The PDK used here is ASAP7 with modified .lib files: the timing, capacitance and power values were changed, while the .lef, .gds and wire RC files are unchanged. All results below are for the modified .lib, and differ from what the original PDK gives.

===== src/rtl/instruction_fetch_stage_pkg.sv =====
// Shared CPU constants and the IF/ID payload type for the 16-bit five-stage pipeline.
package instruction_fetch_stage_pkg;

  localparam int unsigned INSTR_W = 16;
  localparam int unsigned ADDR_W  = 16;

  localparam logic [INSTR_W-1:0] NOP_INSTR = 16'h0800;
  localparam logic [ADDR_W-1:0]  RESET_PC  = 16'h0000;

  typedef struct packed {
    logic [INSTR_W-1:0] instr;
    logic [ADDR_W-1:0]  pc_plus_one;
    logic               valid;
  } if_id_t;

  // Modulo-2^16 increment used for both the PC and the IF/ID pcPlusOne field.
  function automatic logic [ADDR_W-1:0] pc_inc(input logic [ADDR_W-1:0] pc);
    return ADDR_W'(pc + ADDR_W'(1));
  endfunction

endpackage


===== src/rtl/instruction_fetch_stage_if_id_register.sv =====
// IF/ID pipeline register: load a fetched payload, insert a bubble, or hold.
module if_id_register
  import instruction_fetch_stage_pkg::*;
#(
  parameter logic [INSTR_W-1:0] NOP_INSTR = instruction_fetch_stage_pkg::NOP_INSTR
) (
  input  logic   clk,
  input  logic   rst,
  input  logic   load_i,
  input  logic   bubble_i,
  input  if_id_t payload_i,
  output if_id_t if_id_o
);

  if_id_t if_id_d;
  if_id_t if_id_q;

  // Bubble keeps the previous pcPlusOne; it only replaces the instruction and clears valid.
  always_comb begin
    if_id_d = if_id_q;
    if (bubble_i) begin
      if_id_d.instr = NOP_INSTR;
      if_id_d.valid = 1'b0;
    end else if (load_i) begin
      if_id_d = payload_i;
    end
  end

  always_ff @(posedge clk) begin
    if (rst) begin
      if_id_q.instr       <= NOP_INSTR;
      if_id_q.pc_plus_one <= '0;
      if_id_q.valid       <= 1'b0;
    end else begin
      if_id_q <= if_id_d;
    end
  end

  assign if_id_o = if_id_q;

endmodule


===== src/rtl/instruction_fetch_stage.sv =====
// Fetch stage: PC, instruction-memory request, hazard priority decode and bubble counter.
module instruction_fetch_stage
  import instruction_fetch_stage_pkg::*;
#(
  parameter logic [ADDR_W-1:0]  RESET_PC  = instruction_fetch_stage_pkg::RESET_PC,
  parameter logic [INSTR_W-1:0] NOP_INSTR = instruction_fetch_stage_pkg::NOP_INSTR
) (
  input  logic               clk,
  input  logic               rst,
  input  logic               stall,
  input  logic               flush,
  input  logic               branchTaken,
  input  logic [ADDR_W-1:0]  branchTarget,
  input  logic               memBusy,
  output logic [ADDR_W-1:0]  imemAddr,
  output logic               imemRead,
  input  logic [INSTR_W-1:0] imemData,
  output logic [INSTR_W-1:0] instructionOut,
  output logic [ADDR_W-1:0]  pcPlusOneOut,
  output logic               validOut,
  output logic [15:0]        bubbleCountOut
);

  localparam int unsigned CNT_W = 16;

  logic [ADDR_W-1:0] pc_d, pc_q;
  logic [CNT_W-1:0]  bubble_cnt_d, bubble_cnt_q;
  logic              load_c;
  logic              bubble_c;
  if_id_t            payload_c;
  if_id_t            if_id;

  // Priority: branch > stall > flush > memBusy > normal fetch (reset handled in the flops).
  always_comb begin
    pc_d     = pc_q;
    load_c   = 1'b0;
    bubble_c = 1'b0;
    if (branchTaken) begin
      pc_d     = branchTarget;
      bubble_c = 1'b1;
    end else if (stall) begin
      pc_d = pc_q;
    end else if (flush) begin
      bubble_c = 1'b1;
      if (!memBusy) pc_d = pc_inc(pc_q);
    end else if (memBusy) begin
      bubble_c = 1'b1;
    end else begin
      load_c = 1'b1;
      pc_d   = pc_inc(pc_q);
    end
  end

  always_comb begin
    payload_c.instr       = imemData;
    payload_c.pc_plus_one = pc_inc(pc_q);
    payload_c.valid       = 1'b1;
  end

  // Saturating bubble counter.
  always_comb begin
    bubble_cnt_d = bubble_cnt_q;
    if (bubble_c && (bubble_cnt_q != {CNT_W{1'b1}})) begin
      bubble_cnt_d = CNT_W'(bubble_cnt_q + CNT_W'(1));
    end
  end

  always_ff @(posedge clk) begin
    if (rst) begin
      pc_q         <= RESET_PC;
      bubble_cnt_q <= '0;
    end else begin
      pc_q         <= pc_d;
      bubble_cnt_q <= bubble_cnt_d;
    end
  end

  if_id_register #(
    .NOP_INSTR (NOP_INSTR)
  ) u_if_id (
    .clk       (clk),
    .rst       (rst),
    .load_i    (load_c),
    .bubble_i  (bubble_c),
    .payload_i (payload_c),
    .if_id_o   (if_id)
  );

  assign imemAddr       = pc_q;
  assign imemRead       = !rst && !memBusy && !stall;
  assign instructionOut = if_id.instr;
  assign pcPlusOneOut   = if_id.pc_plus_one;
  assign validOut       = if_id.valid;
  assign bubbleCountOut = bubble_cnt_q;

endmodule


===== config.mk =====
export PLATFORM = asap7
export DESIGN_NAME = instruction_fetch_stage
export DESIGN_NICKNAME = d
export VERILOG_FILES = /design/src/rtl/instruction_fetch_stage_pkg.sv /design/src/rtl/instruction_fetch_stage_if_id_register.sv /design/src/rtl/instruction_fetch_stage.sv
export SDC_FILE = /design/constraint.sdc
export NUM_CORES = 1
export LEC_CHECK = 0
export BC_NLDM_LIB_FILES = /design/modified/asap7sc7p5t_AO_RVT_FF_nldm_211120.lib /design/modified/asap7sc7p5t_INVBUF_RVT_FF_nldm_220122.lib /design/modified/asap7sc7p5t_OA_RVT_FF_nldm_211120.lib /design/modified/asap7sc7p5t_SIMPLE_RVT_FF_nldm_211120.lib /design/modified/asap7sc7p5t_SEQ_RVT_FF_nldm_220123.lib
export BUFFER_PORTS_ARGS = -buffer_cell BUFx2_ASAP7_75t_R
export CORE_MARGIN = 1.5
export CORE_UTILIZATION = 54
export CORNER = BC
export CTS_CLUSTER_DIAMETER = 10
export DETAILED_ROUTE_END_ITERATION = 16
export PLACE_DENSITY = 0.9
export SKIP_LAST_GASP = 1
export SYNTH_ARGS = -nofsm -noshare
export SYNTH_HDL_FRONTEND = slang
export SYNTH_HIERARCHICAL = 1
export SYNTH_MINIMUM_KEEP_SIZE = 0
export SYNTH_SLANG_ARGS = --single-unit

===== constraint.sdc =====
# times in ps, capacitances in fF
create_clock -name clk -period 280 [get_ports clk]
set_input_delay 28 -clock clk [delete_from_list [all_inputs] [get_ports clk]]
set_output_delay 28 -clock clk [all_outputs]
set_load 0.5 [all_outputs]

===== asap7_excerpts/config.mk =====
# Excerpt of asap7/config.mk
# The design's config.mk overrides what is set with ?=.
export DONT_USE_CELLS          = *x1p*_ASAP7* *xp*_ASAP7*
export DONT_USE_CELLS          += SDF* ICG*
export IO_PLACER_H             ?= M4
export IO_PLACER_V             ?= M5
export MIN_ROUTING_LAYER       ?= M2
export MIN_CLK_ROUTING_LAYER   ?= M4
export MAX_ROUTING_LAYER       ?= M7

===== asap7_excerpts/tech.lef =====
# Excerpt of asap7/lef/asap7_tech_1x_201209.lef
LAYER M1
  TYPE ROUTING ;
  DIRECTION VERTICAL ;
  PITCH 0.036 ;
  WIDTH 0.018 ;
END M1
LAYER M2
  TYPE ROUTING ;
  DIRECTION HORIZONTAL ;
  WIDTH 0.018 ;
  PITCH 0.045 0.036 ;
END M2
LAYER M3
  TYPE ROUTING ;
  DIRECTION VERTICAL ;
  PITCH 0.036 ;
  WIDTH 0.018 ;
END M3
LAYER M4
  TYPE ROUTING ;
  DIRECTION HORIZONTAL ;
  PITCH 0.048 ;
  WIDTH 0.024 ;
END M4
LAYER M5
  TYPE ROUTING ;
  DIRECTION VERTICAL ;
  PITCH 0.048 ;
  WIDTH 0.024 ;
END M5
LAYER M6
  TYPE ROUTING ;
  DIRECTION HORIZONTAL ;
  PITCH 0.064 ;
  WIDTH 0.032 ;
END M6
LAYER M7
  TYPE ROUTING ;
  DIRECTION VERTICAL ;
  PITCH 0.064 ;
  WIDTH 0.032 ;
  TYPE ROUTING ;
  DIRECTION VERTICAL ;
END M7
# Excerpt of asap7/lef/asap7sc7p5t_28_R_1x_220121a.lef
SITE asap7sc7p5t
  CLASS CORE ;
  SIZE 0.054 BY 0.270 ;
END asap7sc7p5t

===== asap7_excerpts/setRC.tcl =====
# Excerpt of asap7/setRC.tcl
# kohm/um and fF/um, for estimates until the routed wires are extracted.
set_layer_rc -layer M2 -resistance 4.62311E-02 -capacitance 1.84542E-01
set_layer_rc -layer M3 -resistance 3.63251E-02 -capacitance 1.53955E-01
set_layer_rc -layer M4 -resistance 2.03083E-02 -capacitance 1.89434E-01
set_layer_rc -layer M5 -resistance 1.93005E-02 -capacitance 1.71593E-01
set_layer_rc -layer M6 -resistance 1.18619E-02 -capacitance 1.76146E-01
set_layer_rc -layer M7 -resistance 1.25311E-02 -capacitance 1.47030E-01
set_wire_rc -signal -resistance 3.23151E-02 -capacitance 1.73323E-01
set_wire_rc -clock -resistance 5.13971E-02 -capacitance 1.44549E-01

===== asap7_excerpts/modified/cells.lib =====
/* modified .lib: these are not the original PDK's values */
/* An excerpt, not the whole library; the values are the modified ones that the flow read. Cells:
   for some kinds of gate, the type with the most total area after synthesis (run 1). It also covers
   part of the worst setup path after synthesis (run 1). Some of that path's arcs have their delay
   table, with only the index points near the path's slews and loads. Of an arc's conditions, only
   those that set its delay on the path are kept. The other tables are samples, cut to their first
   index points. Units and nominal conditions, the same in each file, are given once. Everything
   else is left out. */
/* /design/modified/asap7sc7p5t_AO_RVT_FF_nldm_211120.lib (modified) */
library (asap7sc7p5t_AO_RVT_FF_nldm_211120) {
  delay_model : table_lookup;
  capacitive_load_unit (1,ff);
  leakage_power_unit : "1pW";
  time_unit : "1ps";
  voltage_unit : "1V";
  nom_voltage : 0.77;
  lu_table_template (delay_template_7x7_x1) {
    variable_1 : input_net_transition;
    variable_2 : total_output_net_capacitance;
  }
  cell (AO21x1_ASAP7_75t_R) {
    area : 0.08748;
    leakage_power () {
      value : 82.0151;
    }
    pin (Y) {
      direction : output;
      function : "(A1 * A2) + (B)";
      timing () {
        related_pin : "A1";
        timing_sense : positive_unate;
        timing_type : combinational;
        cell_rise (delay_template_7x7_x1) {
          index_1 ("5, 10");
          index_2 ("0.72, 1.44, 2.88");
          values ( \
            "12.4286, 14.7214, 18.8281", \
            "13.3135, 15.6101, 19.7114" \
          );
        }
      }
    }
    pin (A1) {
      direction : input;
      capacitance : 0.78121;
    }
    pin (A2) {
      direction : input;
      capacitance : 0.799058;
    }
    pin (B) {
      direction : input;
      capacitance : 0.799423;
    }
  }
}
/* /design/modified/asap7sc7p5t_INVBUF_RVT_FF_nldm_220122.lib (modified) */
library (asap7sc7p5t_INVBUF_RVT_FF_nldm_211120) {
  lu_table_template (delay_template_7x7_x1) {
    variable_1 : input_net_transition;
    variable_2 : total_output_net_capacitance;
  }
  cell (BUFx2_ASAP7_75t_R) {
    area : 0.0729;
    leakage_power () {
      value : 85.239;
    }
    pin (Y) {
      direction : output;
      function : "A";
    }
    pin (A) {
      direction : input;
      capacitance : 0.502027;
    }
  }
  cell (BUFx3_ASAP7_75t_R) {
    area : 0.08748;
    pin (Y) {
      direction : output;
      function : "A";
      timing () {
        related_pin : "A";
        timing_sense : positive_unate;
        timing_type : combinational;
        cell_fall (delay_template_7x7_x1) {
          index_1 ("10, 20");
          index_2 ("5.76, 11.52, 23.04");
          values ( \
            "12.134, 15.3497, 21.4399", \
            "14.2013, 17.4256, 23.511" \
          );
        }
      }
    }
    pin (A) {
      direction : input;
      capacitance : 0.603356;
    }
  }
  cell (INVx1_ASAP7_75t_R) {
    area : 0.04374;
    leakage_power () {
      value : 37.5086;
    }
    pin (Y) {
      direction : output;
      function : "!A";
      timing () {
        related_pin : "A";
        timing_sense : negative_unate;
        timing_type : combinational;
        cell_rise (delay_template_7x7_x1) {
          index_1 ("5, 10");
          index_2 ("0.72, 1.44");
          values ( \
            "4.83918, 6.67921", \
            "6.21629, 8.24607" \
          );
        }
      }
    }
    pin (A) {
      direction : input;
      capacitance : 0.724739;
    }
  }
}
/* /design/modified/asap7sc7p5t_OA_RVT_FF_nldm_211120.lib (modified) */
library (asap7sc7p5t_OA_RVT_FF_nldm_211120) {
  lu_table_template (delay_template_7x7_x1) {
    variable_1 : input_net_transition;
    variable_2 : total_output_net_capacitance;
  }
  power_lut_template (power_template_7x7_x1) {
    variable_1 : input_transition_time;
    variable_2 : total_output_net_capacitance;
  }
  cell (OA211x2_ASAP7_75t_R) {
    area : 0.11664;
    leakage_power () {
      value : 112.067;
    }
    pin (Y) {
      direction : output;
      function : "(A1 * B * C) + (A2 * B * C)";
      timing () {
        related_pin : "B";
        timing_sense : positive_unate;
        timing_type : combinational;
        when : "(A1 * A2 * C)";
        cell_fall (delay_template_7x7_x1) {
          index_1 ("5, 10");
          index_2 ("1.44, 2.88, 5.76");
          values ( \
            "20.7124, 23.0443, 26.7485", \
            "21.9951, 24.3244, 28.0371" \
          );
        }
      }
      internal_power () {
        related_pin : "C";
        when : "(!A1 * A2 * B)";
        rise_power (power_template_7x7_x1) {
          index_1 ("5, 10, 20");
          index_2 ("1.44, 2.88, 5.76");
          values ( \
            "0.217684, 0.223375, 0.232133", \
            "0.215665, 0.221163, 0.229998", \
            "0.21316, 0.217805, 0.220514" \
          );
        }
      }
    }
    pin (A1) {
      direction : input;
      capacitance : 0.584459;
    }
    pin (A2) {
      direction : input;
      capacitance : 0.616053;
    }
    pin (B) {
      direction : input;
      capacitance : 0.471978;
    }
    pin (C) {
      direction : input;
      capacitance : 0.483042;
    }
  }
}
/* /design/modified/asap7sc7p5t_SIMPLE_RVT_FF_nldm_211120.lib (modified) */
library (asap7sc7p5t_SIMPLE_RVT_FF_nldm_250407) {
  lu_table_template (delay_template_7x7) {
    variable_1 : input_net_transition;
    variable_2 : total_output_net_capacitance;
  }
  power_lut_template (power_template_7x7) {
    variable_1 : input_transition_time;
    variable_2 : total_output_net_capacitance;
  }
  cell (AND2x2_ASAP7_75t_R) {
    area : 0.08748;
    cell_leakage_power : 170.898;
    leakage_power () {
      value : 170.898;
    }
    pin (Y) {
      direction : output;
      function : "(A * B)";
      timing () {
        related_pin : "A";
        timing_sense : positive_unate;
        timing_type : combinational;
        cell_rise (delay_template_7x7) {
          index_1 ("5, 10");
          index_2 ("1.44, 2.88, 5.76");
          values ( \
            "9.96866, 11.6756, 14.6201", \
            "10.634, 12.3393, 15.2799" \
          );
        }
      }
    }
    pin (A) {
      direction : input;
      capacitance : 0.639046;
    }
    pin (B) {
      direction : input;
      capacitance : 0.652022;
    }
  }
  cell (NAND2x1_ASAP7_75t_R) {
    area : 0.08748;
    cell_leakage_power : 116.836;
    leakage_power () {
      value : 116.836;
    }
    pin (Y) {
      direction : output;
      function : "(!A) + (!B)";
      timing () {
        related_pin : "A";
        timing_sense : negative_unate;
        timing_type : combinational;
        cell_rise (delay_template_7x7) {
          index_1 ("5, 10, 20");
          index_2 ("0.72, 1.44, 2.88");
          values ( \
            "7.44474, 9.36691, 13.1033", \
            "9.01822, 10.9519, 14.7137", \
            "11.8025, 14.1033, 18.0134" \
          );
        }
      }
    }
    pin (A) {
      direction : input;
      capacitance : 1.12214;
    }
    pin (B) {
      direction : input;
      capacitance : 1.12377;
    }
  }
  cell (NOR2x1_ASAP7_75t_R) {
    area : 0.08748;
    cell_leakage_power : 42.6618;
    leakage_power () {
      value : 42.6618;
    }
    pin (Y) {
      direction : output;
      function : "(!A * !B)";
      timing () {
        related_pin : "B";
        timing_sense : negative_unate;
        timing_type : combinational;
        cell_rise (delay_template_7x7) {
          index_1 ("10, 20");
          index_2 ("0.72, 1.44, 2.88");
          values ( \
            "7.57127, 9.713, 13.6431", \
            "9.39231, 12.2596, 16.8595" \
          );
        }
      }
    }
    pin (A) {
      direction : input;
      capacitance : 1.30733;
    }
    pin (B) {
      direction : input;
      capacitance : 1.32503;
    }
  }
  cell (OR3x1_ASAP7_75t_R) {
    area : 0.08748;
    cell_leakage_power : 104.842;
    leakage_power () {
      value : 104.842;
    }
    pin (Y) {
      direction : output;
      function : "(A) + (B) + (C)";
    }
    pin (A) {
      direction : input;
      capacitance : 0.738675;
    }
    pin (B) {
      direction : input;
      capacitance : 0.692901;
    }
    pin (C) {
      direction : input;
      capacitance : 0.730283;
    }
  }
  cell (OR5x1_ASAP7_75t_R) {
    area : 0.11664;
    pin (Y) {
      direction : output;
      function : "(A) + (B) + (C) + (D) + (E)";
      timing () {
        related_pin : "C";
        timing_sense : positive_unate;
        timing_type : combinational;
        cell_fall (delay_template_7x7) {
          index_1 ("10, 20, 40");
          index_2 ("0.72, 1.44");
          values ( \
            "30.0659, 33.1805", \
            "31.8246, 34.9366", \
            "35.0257, 38.191" \
          );
        }
      }
    }
    pin (A) {
      direction : input;
      capacitance : 0.641094;
    }
    pin (B) {
      direction : input;
      capacitance : 0.5904;
    }
    pin (C) {
      direction : input;
      capacitance : 0.588136;
    }
    pin (D) {
      direction : input;
      capacitance : 0.588594;
    }
    pin (E) {
      direction : input;
      capacitance : 0.634663;
    }
  }
  cell (TIEHIx1_ASAP7_75t_R) {
    area : 0.04374;
    cell_leakage_power : 0.925385;
    leakage_power () {
      value : 0.925385;
    }
    pin (H) {
      direction : output;
      function : "1";
    }
  }
  cell (XNOR2x2_ASAP7_75t_R) {
    area : 0.16038;
    cell_leakage_power : 177.52;
    leakage_power () {
      value : 177.52;
    }
    pin (Y) {
      direction : output;
      function : "(A * B) + (!A * !B)";
      timing () {
        related_pin : "B";
        timing_sense : negative_unate;
        timing_type : combinational;
        when : "!A";
        cell_fall (delay_template_7x7) {
          index_1 ("10, 20");
          index_2 ("1.44, 2.88, 5.76");
          values ( \
            "24.4721, 26.9322, 30.9701", \
            "26.2869, 28.7482, 32.7952" \
          );
        }
      }
      internal_power () {
        related_pin : "B";
        rise_power (power_template_7x7) {
          index_1 ("5, 10, 20");
          index_2 ("1.44, 2.88");
          values ( \
            "1.17876, 1.19736", \
            "1.1675, 1.18499", \
            "1.16067, 1.17851" \
          );
        }
      }
    }
    pin (A) {
      direction : input;
      capacitance : 0.995661;
    }
    pin (B) {
      direction : input;
      capacitance : 0.933193;
    }
  }
}
/* /design/modified/asap7sc7p5t_SEQ_RVT_FF_nldm_220123.lib (modified) */
library (asap7sc7p5t_SEQ_RVT_FF_nldm_220123) {
  lu_table_template (delay_template_7x7) {
    variable_1 : input_net_transition;
    variable_2 : total_output_net_capacitance;
  }
  power_lut_template (passive_power_template_7x1) {
    variable_1 : input_transition_time;
  }
  cell (DFFHQNx1_ASAP7_75t_R) {
    area : 0.2916;
    leakage_power () {
      value : 176.317;
    }
    pin (QN) {
      direction : output;
      function : "IQN";
      timing () {
        related_pin : "CLK";
        timing_sense : non_unate;
        timing_type : rising_edge;
        cell_fall (delay_template_7x7) {
          index_1 ("5, 10");
          index_2 ("0.72, 1.44, 2.88");
          values ( \
            "23.5213, 26.126, 30.3428", \
            "24.6346, 27.2415, 31.4593" \
          );
        }
      }
    }
    pin (CLK) {
      direction : input;
      capacitance : 0.54811;
      internal_power () {
        when : "(!D * !QN)";
        fall_power (passive_power_template_7x1) {
          index_1 ("5, 10");
          values ( \
            "0.693441, 0.687844" \
          );
        }
      }
    }
    pin (D) {
      direction : input;
      capacitance : 0.652417;
    }
    ff (IQN,IQNN) {
      clocked_on : "CLK";
      next_state : "!D";
    }
  }
}

Results with the modified .lib:
Cells and area after synthesis (run 1), for the excerpt's cell types

Cells by type:

| library cell     | number | total area (µm²) |
|---|---|---|
| DFFHQNx1         | 65     | 18.954 |
| OA211x2          | 43     | 5.016 |
| XNOR2x2          | 21     | 3.368 |
| INVx1            | 73     | 3.193 |
| OR3x1            | 29     | 2.537 |
| NAND2x1          | 21     | 1.837 |
| AND2x2           | 18     | 1.575 |
| AO21x1           | 17     | 1.487 |
| BUFx2            | 19     | 1.385 |
| NOR2x1           | 9      | 0.787 |
| OR5x1            | 6      | 0.700 |
| BUFx3            | 1      | 0.087 |
| TIEHIx1          | 1      | 0.044 |
| other types (20) | 67     | 7.669 |
| all cells        | 390    | 48.639 |

Worst setup path after synthesis (run 1), arc by arc

No wires, ideal clock.

Path kind: register -> register
Launch clock arrival: 0.0 ps

Arc by arc:

| library cell | timing arc | edge in and out | slew at the input (ps) | fanout | load (fF) | cell delay (ps) | arrival at the output (ps) |
|---|---|---|---|---|---|---|---|
| DFFHQNx1     | CLK -> QN  | rise -> fall    | 0.0                    | 2      | 1.85      | 26.2            | 26.2 |
| BUFx6f       | A -> Y     | fall -> fall    | 14.2                   | 6      | 4.75      | 10.5            | 36.7 |
| OR5x2        | A -> Y     | fall -> fall    | 5.1                    | 6      | 4.71      | 38.6            | 75.3 |
| OR5x1        | C -> Y     | fall -> fall    | 22.4                   | 1      | 0.60      | 31.7            | 107.0 |
| BUFx3        | A -> Y     | fall -> fall    | 10.5                   | 8      | 6.79      | 12.8            | 119.9 |
| OR4x2        | D -> Y     | fall -> fall    | 9.7                    | 3      | 3.59      | 36.2            | 156.0 |
| NOR2x1       | B -> Y     | fall -> rise    | 17.4                   | 2      | 1.61      | 12.1            | 168.2 |
| XNOR2x2      | B -> Y     | rise -> fall    | 15.9                   | 1      | 0.69      | 24.3            | 192.4 |
| OR3x1        | B -> Y     | fall -> fall    | 6.4                    | 1      | 0.46      | 18.2            | 210.7 |
| OA211x2      | B -> Y     | fall -> fall    | 7.2                    | 1      | 0.65      | 20.0            | 230.7 |

Arrival: 230.7 ps
Data required time: 273.9 ps
Path slack: 43.2 ps

Results with the modified .lib:
==> results.json, run 1 <==
{
  "port_buffers": 103,
  "instances_no_fill": 553,
  "synth.area.top_cells": "DFFHQNx1_ASAP7_75t_R (39%), OA211x2_ASAP7_75t_R (10%), XNOR2x2_ASAP7_75t_R (6.9%)",
  "yosysMostFrequentCell": "INVx1_ASAP7_75t_R",
  "total_number_of_clock_tree_sinks": 65,
  "worst_skew_pair.late_latency_ps": 30,
  "synth_cells": 390,
  "core_area_um2": 86.75,
  "cpPeakStageDelay_ps": 46,
  "grt_use_total_pct": 7.925,
  "final-max-slew-violation-count": 0,
  "worstReg2RegStart": "imemAddr[0]",
  "rsz0062_at_grt": "false",
  "first_global_vias": 3365,
  "timing.clock.skew_ps": 3.495,
  "worstSetupStartpointType": "flop",
  "mapped_cell_area_um2": 48.64,
  "layout-area-overhead-vs-synth_pct": 17.21,
  "status": "complete, no violations",
  "critical_path_peak_fanout": 7,
  "drt-initial-drc-count": 110,
  "power_density_over_the_cells_nw_per_um2": 11260,
  "wl_per_cell_um": 1.817,
  "path_clk_slew_ps": 20,
  "synth_ff_type": "DFFHQNx1_ASAP7_75t_R",
  "tightestPinTransition_ps": 88.56,
  "synth_seq_area_share_pct": 38.97,
  "timing.final.crit_share_pct": 85.46,
  "synth_largest_type_area_fraction_pct": 38.97,
  "gp_routability_congestion": 0.5300,
  "synth.yosys.warnings": 33,
  "dieWidth_um": 12.49,
  "hold_fails_final_rpt": 0,
  "async_reset_ff_share_pct": 0,
  "critical_path_required_ps": 307,
  "pin_count_of_the_biggest_net_entering_global_routing": 50,
  "cts-hold-fix-buffers": 0,
  "cts-root-buf": "BUFx2_ASAP7_75t_R",
  "crit_end": "u_if_id/if_id_o[16]",
  "vias": 3635,
  "finalWirelength_mm": 1.005,
  "avgViaCountPerCell": 6.573,
  "wire_length_of_the_first_global_routing_pass_mm": 1.592,
  "ctsHtreeMaxLevel": 3,
  "ctsResizeCount": 0,
  "initial_utilization_pct": 56.07,
  "layout-drive-gt1-share_pct": 46.60,
  "path_buf_inv": 0,
  "drc_errors": 0,
  "synthesis.nets": 428,
  "path_delay_family": "simple AND/OR/NAND/NOR gates",
  "worstSetupEndpointType": "flop",
  "timing.setup.tns_ps": 0,
  "ys_seq_elements": 65,
  "finalWorstPathRequiredPeriod_ps": 239.3,
  "nNetsFinal": 518,
  "reg2reg_to": "u_if_id/if_id_o[16]",
  "crit_path_cell_trace": "OR5x2 -> OR5x1 -> OR4x2 -> NOR2x1 -> XNOR2x2 -> OR3x1 -> OA211x2",
  "floorplan.die.height_um": 12.49,
  "dp_cells": 537,
  "slew-limit-headroom_pct": 72.32,
  "finalSetupViolCount": 0,
  "cap_viol_max_count": 0,
  "ir_drop_mv": 3.568,
  "ys_top_cells_by_count": "INVx1_ASAP7_75t_R (73), DFFHQNx1_ASAP7_75t_R (65), OA211x2_ASAP7_75t_R (43)",
  "tritoncts_clock_tree": "built",
  "tightest_hold_check_type": "in2reg",
  "post_synth_num_cell_types": 33,
  "dp_hpwl_um": 794.2,
  "p_leak_uw": 0.04336,
  "fmaxAchievable_mhz": 4179,
  "rows": 34,
  "reg2regPathDepth": 7,
  "syn_avg_cell_area_um2": 0.1247,
  "synthDominantAreaCellType": "DFFHQNx1_ASAP7_75t_R",
  "ant_nets": 0,
  "cp-startpoint": "imemAddr[0]",
  "io_pins": 104,
  "worst-endpoint-arrival_ps": 267,
  "cp.depth": 7,
  "cts_made_buffers": 9,
  "antenna_cells_inserted": 0,
  "regToRegSetupSlack_ps": 41,
  "cts_post_setup_buffers_inserted": 0,
  "critical_path.slowest_cell": "OR5x2_ASAP7_75t_R",
  "firstDrtPassIters": 3,
  "cts-root-to-sink-buffers": 2,
  "grt_overflow": 0,
  "timing.setup.critical_path_class": "reg2reg",
  "design.die.area_um2": 156.0
}
registers in the layout, indices dropped and copies added (netlist names):
register         count
u_if_id/if_id_o     33
imemAddr            16
bubbleCountOut      16
kinds of logic (layout without fill, tap and decap cells):
| kind of cell | after synthesis | count (layout) | synth area share (%) |
|---|---|---|---|
| and+or+nand+nor | 119 | 119 | 22.54 |
| other | 1 | 1 | 0.08993 |
| buffers and inverters | 101 | 196 | 12.38 |
| xor gates and xnor gates | 23 | 23 | 7.614 |
| AOI/OAI and AO/OA | 81 | 81 | 18.41 |
| DFF | 65 | 65 | 38.97 |
cells in the final DEF (no fill, tap or decap), types with 5 or more instances in the layout:
master,n
AO21x1_ASAP7_75t_R,17
DFFHQNx1_ASAP7_75t_R,65
OR4x1_ASAP7_75t_R,6
OAI21x1_ASAP7_75t_R,8
OR2x2_ASAP7_75t_R,10
INVx1_ASAP7_75t_R,73
OA21x2_ASAP7_75t_R,5
OR3x1_ASAP7_75t_R,29
BUFx2_ASAP7_75t_R,112
AND3x1_ASAP7_75t_R,11
NOR2x1_ASAP7_75t_R,9
XNOR2x2_ASAP7_75t_R,21
AND2x2_ASAP7_75t_R,18
OR5x1_ASAP7_75t_R,6
OA211x2_ASAP7_75t_R,43
NAND2x1_ASAP7_75t_R,21
metrics by stage:
stage / setup slack (ps) / utilization, % / total power, uW / hold WS, ps / cell area, um^2
6_report: 40.70 / 65.71 / 641.8 / 11.87 / 57.01
5_1_grt: 37.01 / 65.71 / 660.1 / 10.26 / 57.01
4_1_cts: 42.55 / 65.71 / 644.3 / 11.99 / 57.01
3_5_place_dp: 40.31 / 64.17 / 454.1 / 31.26 / 55.67
3_3_place_gp: 43.01 / 64.17 / 452.9 / 31.04 / 55.67
2_1_floorplan: 43.22 / - / 433.4 / 29.80 / 48.64
routing by layer:
metal / GRT usage, % / wire (um) / part of all wire [%]
M7: 0 / 0 / 0
M6: 0 / 0 / 0
M5: 2.627 / 34 / 3.4
M4: 3.908 / 144 / 14
M3: 13.80 / 426 / 42
M2: 18.70 / 399 / 40
layout make-up:
cell class / instances / area [um^2]
Fill cell: 477 / 29.74
Clock inverter: 4 / 0.3353
Clock buffer: 12 / 1.006
Sequential cell: 65 / 18.95
Inverter: 74 / 3.295
Tap cell: 68 / 1.983
Multi-Input combinational cell: 223 / 23.62
Timing Repair Buffer: 106 / 7.771
Tie cell: 1 / 0.04374
where the power goes:
group | switching (uW) | internal (uW) | total [uW]
logic | 45.0 | 43.4 | 88.4
registers | 11.2 | 342 | 353
clock network | 135 | 64.6 | 200
total | 192 | 450 | 642
worst min path at each step:
stage                  startpoint                  to  slack [ps]  cells after the start
2_1_floorplan  bubbleCountOut[15]  bubbleCountOut[15]          30                      1
3_3_place_gp   bubbleCountOut[15]  bubbleCountOut[15]          31                      1
3_5_place_dp   bubbleCountOut[15]  bubbleCountOut[15]          31                      1
4_1_cts          branchTarget[11]        imemAddr[11]          12                      2
5_1_grt          branchTarget[11]        imemAddr[11]          10                      2
6_report         branchTarget[11]        imemAddr[11]          12                      2
No activity file was read; power rests on OpenSTA's default activity.
==> run 2, diff against run 1 <==
==> constraint.sdc (replaced) <==
# times in ps, capacitances in fF
create_clock -name clk -period 280 [get_ports clk]
set_input_delay 0 -clock clk [delete_from_list [all_inputs] [get_ports clk]]
set_output_delay 0 -clock clk [all_outputs]
set_load 0.5 [all_outputs]
Results with the modified .lib:
==> results.json, run 2 (synthesis gave the netlist of run 1 again) <==
{
  "gp_routability_congestion": 0.5277,
  "path_clk_slew_ps": 18,
  "layout-area-overhead-vs-synth_pct": 28.60,
  "worst_skew_pair.late_latency_ps": 30,
  "crit_path_cell_trace": "OR5x2 -> OR5x1 -> OR4x2 -> NOR2x1 -> XNOR2x2 -> OR3x1 -> OA211x2",
  "pin_count_of_the_biggest_net_entering_global_routing": 50,
  "dp_hpwl_um": 780.5,
  "largest_register_ffs": 33,
  "finalSetupViolCount": 0,
  "tightestPinTransition_ps": 147.9,
  "cts_made_buffers": 9,
  "ctsResizeCount": 0,
  "status": "complete, no violations",
  "drc_errors": 0,
  "timing.setup.tns_ps": 0,
  "power_density_over_the_cells_nw_per_um2": 11310,
  "critical_path_required_ps": 307,
  "cts-root-buf": "BUFx2_ASAP7_75t_R",
  "timing.final.crit_share_pct": 85.82,
  "antenna_cells_inserted": 0,
  "drt-m2-wl_um": 444,
  "io_pins": 104,
  "firstDrtPassIters": 3,
  "floorplan.die.height_um": 12.49,
  "rsz0062_at_grt": "false",
  "tightest_hold_check_type": "in2reg",
  "grt_use_total_pct": 8.927,
  "worstSetupStartpointType": "flop",
  "dieWidth_um": 12.49,
  "port_buffers": 103,
  "layout-drive-gt1-share_pct": 53.33,
  "slew-limit-headroom_pct": 53.77,
  "tritoncts_clock_tree": "built",
  "timing.setup.critical_path_class": "reg2reg",
  "core_area_um2": 86.75,
  "avgViaCountPerCell": 6.454,
  "initial_utilization_pct": 56.07,
  "ir_drop_mv": 4.105,
  "design.die.area_um2": 156.0,
  "ant_nets": 0,
  "hold_fails_final_rpt": 0,
  "detailroute.wirelength.m4_um": 142,
  "finalWirelength_mm": 1.171,
  "finalWorstPathRequiredPeriod_ps": 240.3,
  "fmaxAchievable_mhz": 4162,
  "layout.cells.most_common": "BUFx2_ASAP7_75t_R",
  "first_global_vias": 3724,
  "instances_no_fill": 623,
  "wl_per_cell_um": 1.880,
  "worst-endpoint-arrival_ps": 267,
  "drt-initial-drc-count": 91,
  "grt_overflow": 0,
  "vias": 4021,
  "nNetsFinal": 588,
  "critical_path.slowest_cell": "OR5x2_ASAP7_75t_R",
  "cap_viol_max_count": 0,
  "wire_length_of_the_first_global_routing_pass_mm": 1.786,
  "p_leak_uw": 0.04698,
  "rows": 34,
  "dp_cells": 536,
  "ctsHtreeMaxLevel": 3,
  "cpPeakStageDelay_ps": 46,
  "m3_length_um": 541,
  "leading_cell_types_in_the_layout_fill_and_taps_excluded": "BUFx2_ASAP7_75t_R (183), INVx1_ASAP7_75t_R (73), DFFHQNx1_ASAP7_75t_R (65)",
  "critical_path_peak_fanout": 7,
  "total_number_of_clock_tree_sinks": 65,
  "cts-root-to-sink-buffers": 2,
  "final-max-slew-violation-count": 0,
  "worstSetupEndpointType": "flop",
  "timing.clock.skew_ps": 3.392
}
[run 2: changes by cell type in the layout (fill, tap and decap cells not counted)]
cell	before	now
BUFx16f_ASAP7_75t_R	0	2
BUFx2_ASAP7_75t_R	112	183
BUFx3_ASAP7_75t_R	3	2
BUFx4_ASAP7_75t_R	2	0
BUFx6f_ASAP7_75t_R	1	2
INVx2_ASAP7_75t_R	1	2
INVx4_ASAP7_75t_R	2	1
INVx5_ASAP7_75t_R	2	1
[run 2: repair_timing]
action,4_1_cts,5_1_grt
endpoints found under the hold margin,31,8
setup buffers,0,0
hold buffers,63,8
[run 2: area by class of cell]
cell class,count,area (um^2)
Fill cell,416,24.20
Multi-Input combinational cell,223,23.62
Sequential cell,65,18.95
Timing Repair Buffer,176,12.86
Inverter,74,3.295
Tap cell,68,1.983
Clock buffer,13,1.589
Clock inverter,3,0.2041
Tie cell,1,0.04374
[run 2: power breakdown]
group / switching (uW) / internal, uW
Sequential: 11.2 / 342
Combinational: 51.4 / 55.9
Clock: 137 / 110
[run 2: worst max-delay path, delay by kind of cell, from the launching register on]
| kind | cells | cell delay [ps] |
|---|---|---|
| XOR/XNOR | 1 | 24 |
| AND/OR/NAND/NOR | 5 | 151 |
| flip-flops | 1 | 40 |
| AO/OA/AOI/OAI | 1 | 20 |
[run 2: layer usage]
| metal | vias up | GRT usage [%] | part of all wire, % |
|---|---|---|---|
| M1 | 1607 | - | - |
| M5 | 0 | 2.815 | 3.6 |
| M6 | 0 | 0 | 0 |
| M2 | 2089 | 20.47 | 38 |
| M3 | 276 | 16.86 | 46 |
| M4 | 49 | 3.465 | 12 |
| M7 | - | 0 | 0 |
[run 2: path summary, 6_finish.rpt]
kind                    endpoint  slack (ps)  cells after the start          startpoint
max          u_if_id/if_id_o[16]          40                      7         imemAddr[0]
min                 imemAddr[12]           1                      3    branchTarget[12]
max reg2reg  u_if_id/if_id_o[16]          40                      7         imemAddr[0]
min reg2reg   bubbleCountOut[15]          31                      1  bubbleCountOut[15]
[run 2: metrics by stage]
stage / worst slack, ps / power (uW) / util, % / area, um^2 / hold WS, ps
4_1_cts: 41.34 / 704.9 / 71.43 / 61.97 / 0.003962
3_3_place_gp: 43.06 / 453.0 / 64.07 / 55.58 / 17.01
5_1_grt: 35.48 / 725.1 / 72.10 / 62.55 / 0.06486
6_report: 39.71 / 707.2 / 72.10 / 62.55 / 1.333
3_5_place_dp: 39.89 / 454.2 / 64.07 / 55.58 / 16.98
2_1_floorplan: 43.22 / 433.4 / - / 48.64 / 9.311
==> run 3, diff against run 2 <==
- MAX_ROUTING_LAYER: unset -> M5
Results with the modified .lib:
==> results.json, run 3 (synthesis gave the netlist of run 1 again) <==
{
  "firstDrtPassIters": 4,
  "crit_path_cell_trace": "OR5x2 -> OR5x1 -> OR4x2 -> NOR2x1 -> XNOR2x2 -> OR3x1 -> OA211x2",
  "antenna_cells_inserted": 0,
  "io_pins": 104,
  "rows": 34,
  "finalHoldWorstSlack_ps": 0.7754,
  "ctsResizeCount": 0,
  "slew-limit-headroom_pct": 53.33,
  "critical_path_peak_fanout": 7,
  "timing.clock.skew_ps": 2.729,
  "hold_fails_final_rpt": 0,
  "drc_errors": 0,
  "finalWorstPathRequiredPeriod_ps": 238.4,
  "setup_slack_at_placement_ps": 41.15,
  "design.die.area_um2": 156.0,
  "timing.setup.tns_ps": 0,
  "nNetsFinal": 591,
  "layout-drive-gt1-share_pct": 53.58,
  "leading_cell_types_in_the_layout_fill_and_taps_excluded": "BUFx2_ASAP7_75t_R (186), INVx1_ASAP7_75t_R (73), DFFHQNx1_ASAP7_75t_R (65)",
  "ant_nets": 0,
  "final-max-slew-violation-count": 0,
  "critical_path_required_ps": 308,
  "wire_length_of_the_first_global_routing_pass_mm": 1.793,
  "status": "complete, no violations",
  "reg2regPathDepth": 7,
  "fin_util_pct": 72.54,
  "timing.setup.critical_path_class": "reg2reg",
  "tightest_hold_check_type": "in2reg",
  "finalWirelength_mm": 1.149,
  "worstSetupEndpointType": "flop",
  "timing.final.crit_share_pct": 85.15,
  "core_area_um2": 86.75,
  "dp_hpwl_um": 783.4,
  "ir_drop_mv": 3.537,
  "placedInstanceArea_um2": 55.58,
  "floorplan.die.height_um": 12.49,
  "avgViaCountPerCell": 6.367,
  "power.switching_fraction_pct": 28.86,
  "drt-initial-drc-count": 65,
  "final_critical_path_setup_slack_ps": 41.57,
  "initial_utilization_pct": 56.07,
  "rsz0062_at_grt": "false",
  "cts-root-to-sink-buffers": 2,
  "total_number_of_clock_tree_sinks": 65,
  "largest_register_ffs": 33,
  "pin_count_of_the_biggest_net_entering_global_routing": 50,
  "worst_skew_pair.late_latency_ps": 30,
  "vias": 3986,
  "finalSetupViolCount": 0,
  "filler_cell_count": 400,
  "worst-endpoint-arrival_ps": 267,
  "multi_input_comb_area_um2": 23.62,
  "power.share.combinational_pct": 14.8,
  "grt_overflow": 0,
  "tritoncts_clock_tree": "built",
  "critical_path.slowest_cell": "OR5x2_ASAP7_75t_R",
  "tightestPinTransition_ps": 149.3,
  "dieWidth_um": 12.49,
  "regArea_um2": 18.95,
  "worstSetupStartpointType": "flop",
  "cts_made_buffers": 9,
  "path_clk_slew_ps": 19,
  "wl_per_cell_um": 1.835,
  "sequentialPowerShare_pct": 48.6,
  "ctsHtreeMaxLevel": 3,
  "p_leak_uw": 0.04731,
  "p_sw_uw": 209.7,
  "grt_use_total_pct": 11.57,
  "first_global_vias": 3799,
  "postLayoutCellArea_um2": 62.93,
  "clockPowerShare_pct": 36.6,
  "power_report.internal_total_uw": 516.7,
  "power_density_over_the_cells_nw_per_um2": 11540,
  "layout.cells.most_common": "BUFx2_ASAP7_75t_R",
  "fmaxAchievable_mhz": 4194,
  "layout-area-overhead-vs-synth_pct": 29.38,
  "cpPeakStageDelay_ps": 46,
  "cts_post_setup_buffers_inserted": 0,
  "gp_routability_congestion": 0.5674,
  "timing.hold.worst_path_depth": 4,
  "cts-root-buf": "BUFx2_ASAP7_75t_R",
  "port_buffers": 103,
  "cap_viol_max_count": 0
}
[run 3: cell count changes in the layout (fill, tap and decap cells not counted)]
cell,change
BUFx16f_ASAP7_75t_R,+1
BUFx2_ASAP7_75t_R,+3
BUFx6f_ASAP7_75t_R,-2
INVx2_ASAP7_75t_R,-1
INVx4_ASAP7_75t_R,+1
INVx5_ASAP7_75t_R,+1
[run 3: metrics by stage]
step	power, uW	std cells
finish	726.5	626
floorplan	433.4	390
global placement	453.0	536
global route	742.9	626
CTS	723.9	620
detailed placement	454.1	536
[run 3: metal layers]
layer,share of wire (%),GRT usage (%),routed length [um],vias to the layer above
M7,0,-,0,-
M6,0,-,0,0
M5,4.4,2.976,50,0
M4,12,2.579,133,42
M3,45,17.16,522,280
M2,38,20.60,442,2050
M1,-,-,-,1614
[run 3: area by class of cell]
class | count | area share (%)
clock buffer | 12 | 2.572
multi-input combinational | 223 | 37.53
tap | 68 | 3.151
tie | 1 | 0.06951
timing repair buffer | 179 | 20.78
sequential | 65 | 30.12
clock inverter | 4 | 0.5329
inverter | 74 | 5.236
[run 3: timing repair]
item	CTS	global route
hold buffers	68	6
endpoints found under the hold margin	33	6
endpoints found under the setup margin	0	0
[run 3: power by group through the flow]
stage               combinational (uW)  sequential (uW)  clock [uW]
floorplan                         72.4              361           0
global placement                  88.1              365           0
detailed placement                88.8              365           0
CTS                                105              353         266
global route                       113              353         277
finish                             108              353         266
[run 3: worst max-delay path: cells and delay by family, from the launching register on]
family | cells | cell delay [ps]
AOI/OAI and AO/OA | 1 | 20
DFF | 1 | 40
xor gates and xnor gates | 1 | 24
and+or+nand+nor | 5 | 150
[run 3: path summary, 6_finish.rpt]
| path | startpoint | to | slack, ps |
|---|---|---|---|
| worst max-delay path | imemAddr[0] | u_if_id/if_id_o[16] | 42 |
| worst min-delay path | rst | bubbleCountOut[0] | 0.8 |
| worst min register to register | bubbleCountOut[15] | bubbleCountOut[15] | 32 |
| worst max register to register | imemAddr[0] | u_if_id/if_id_o[16] | 42 |
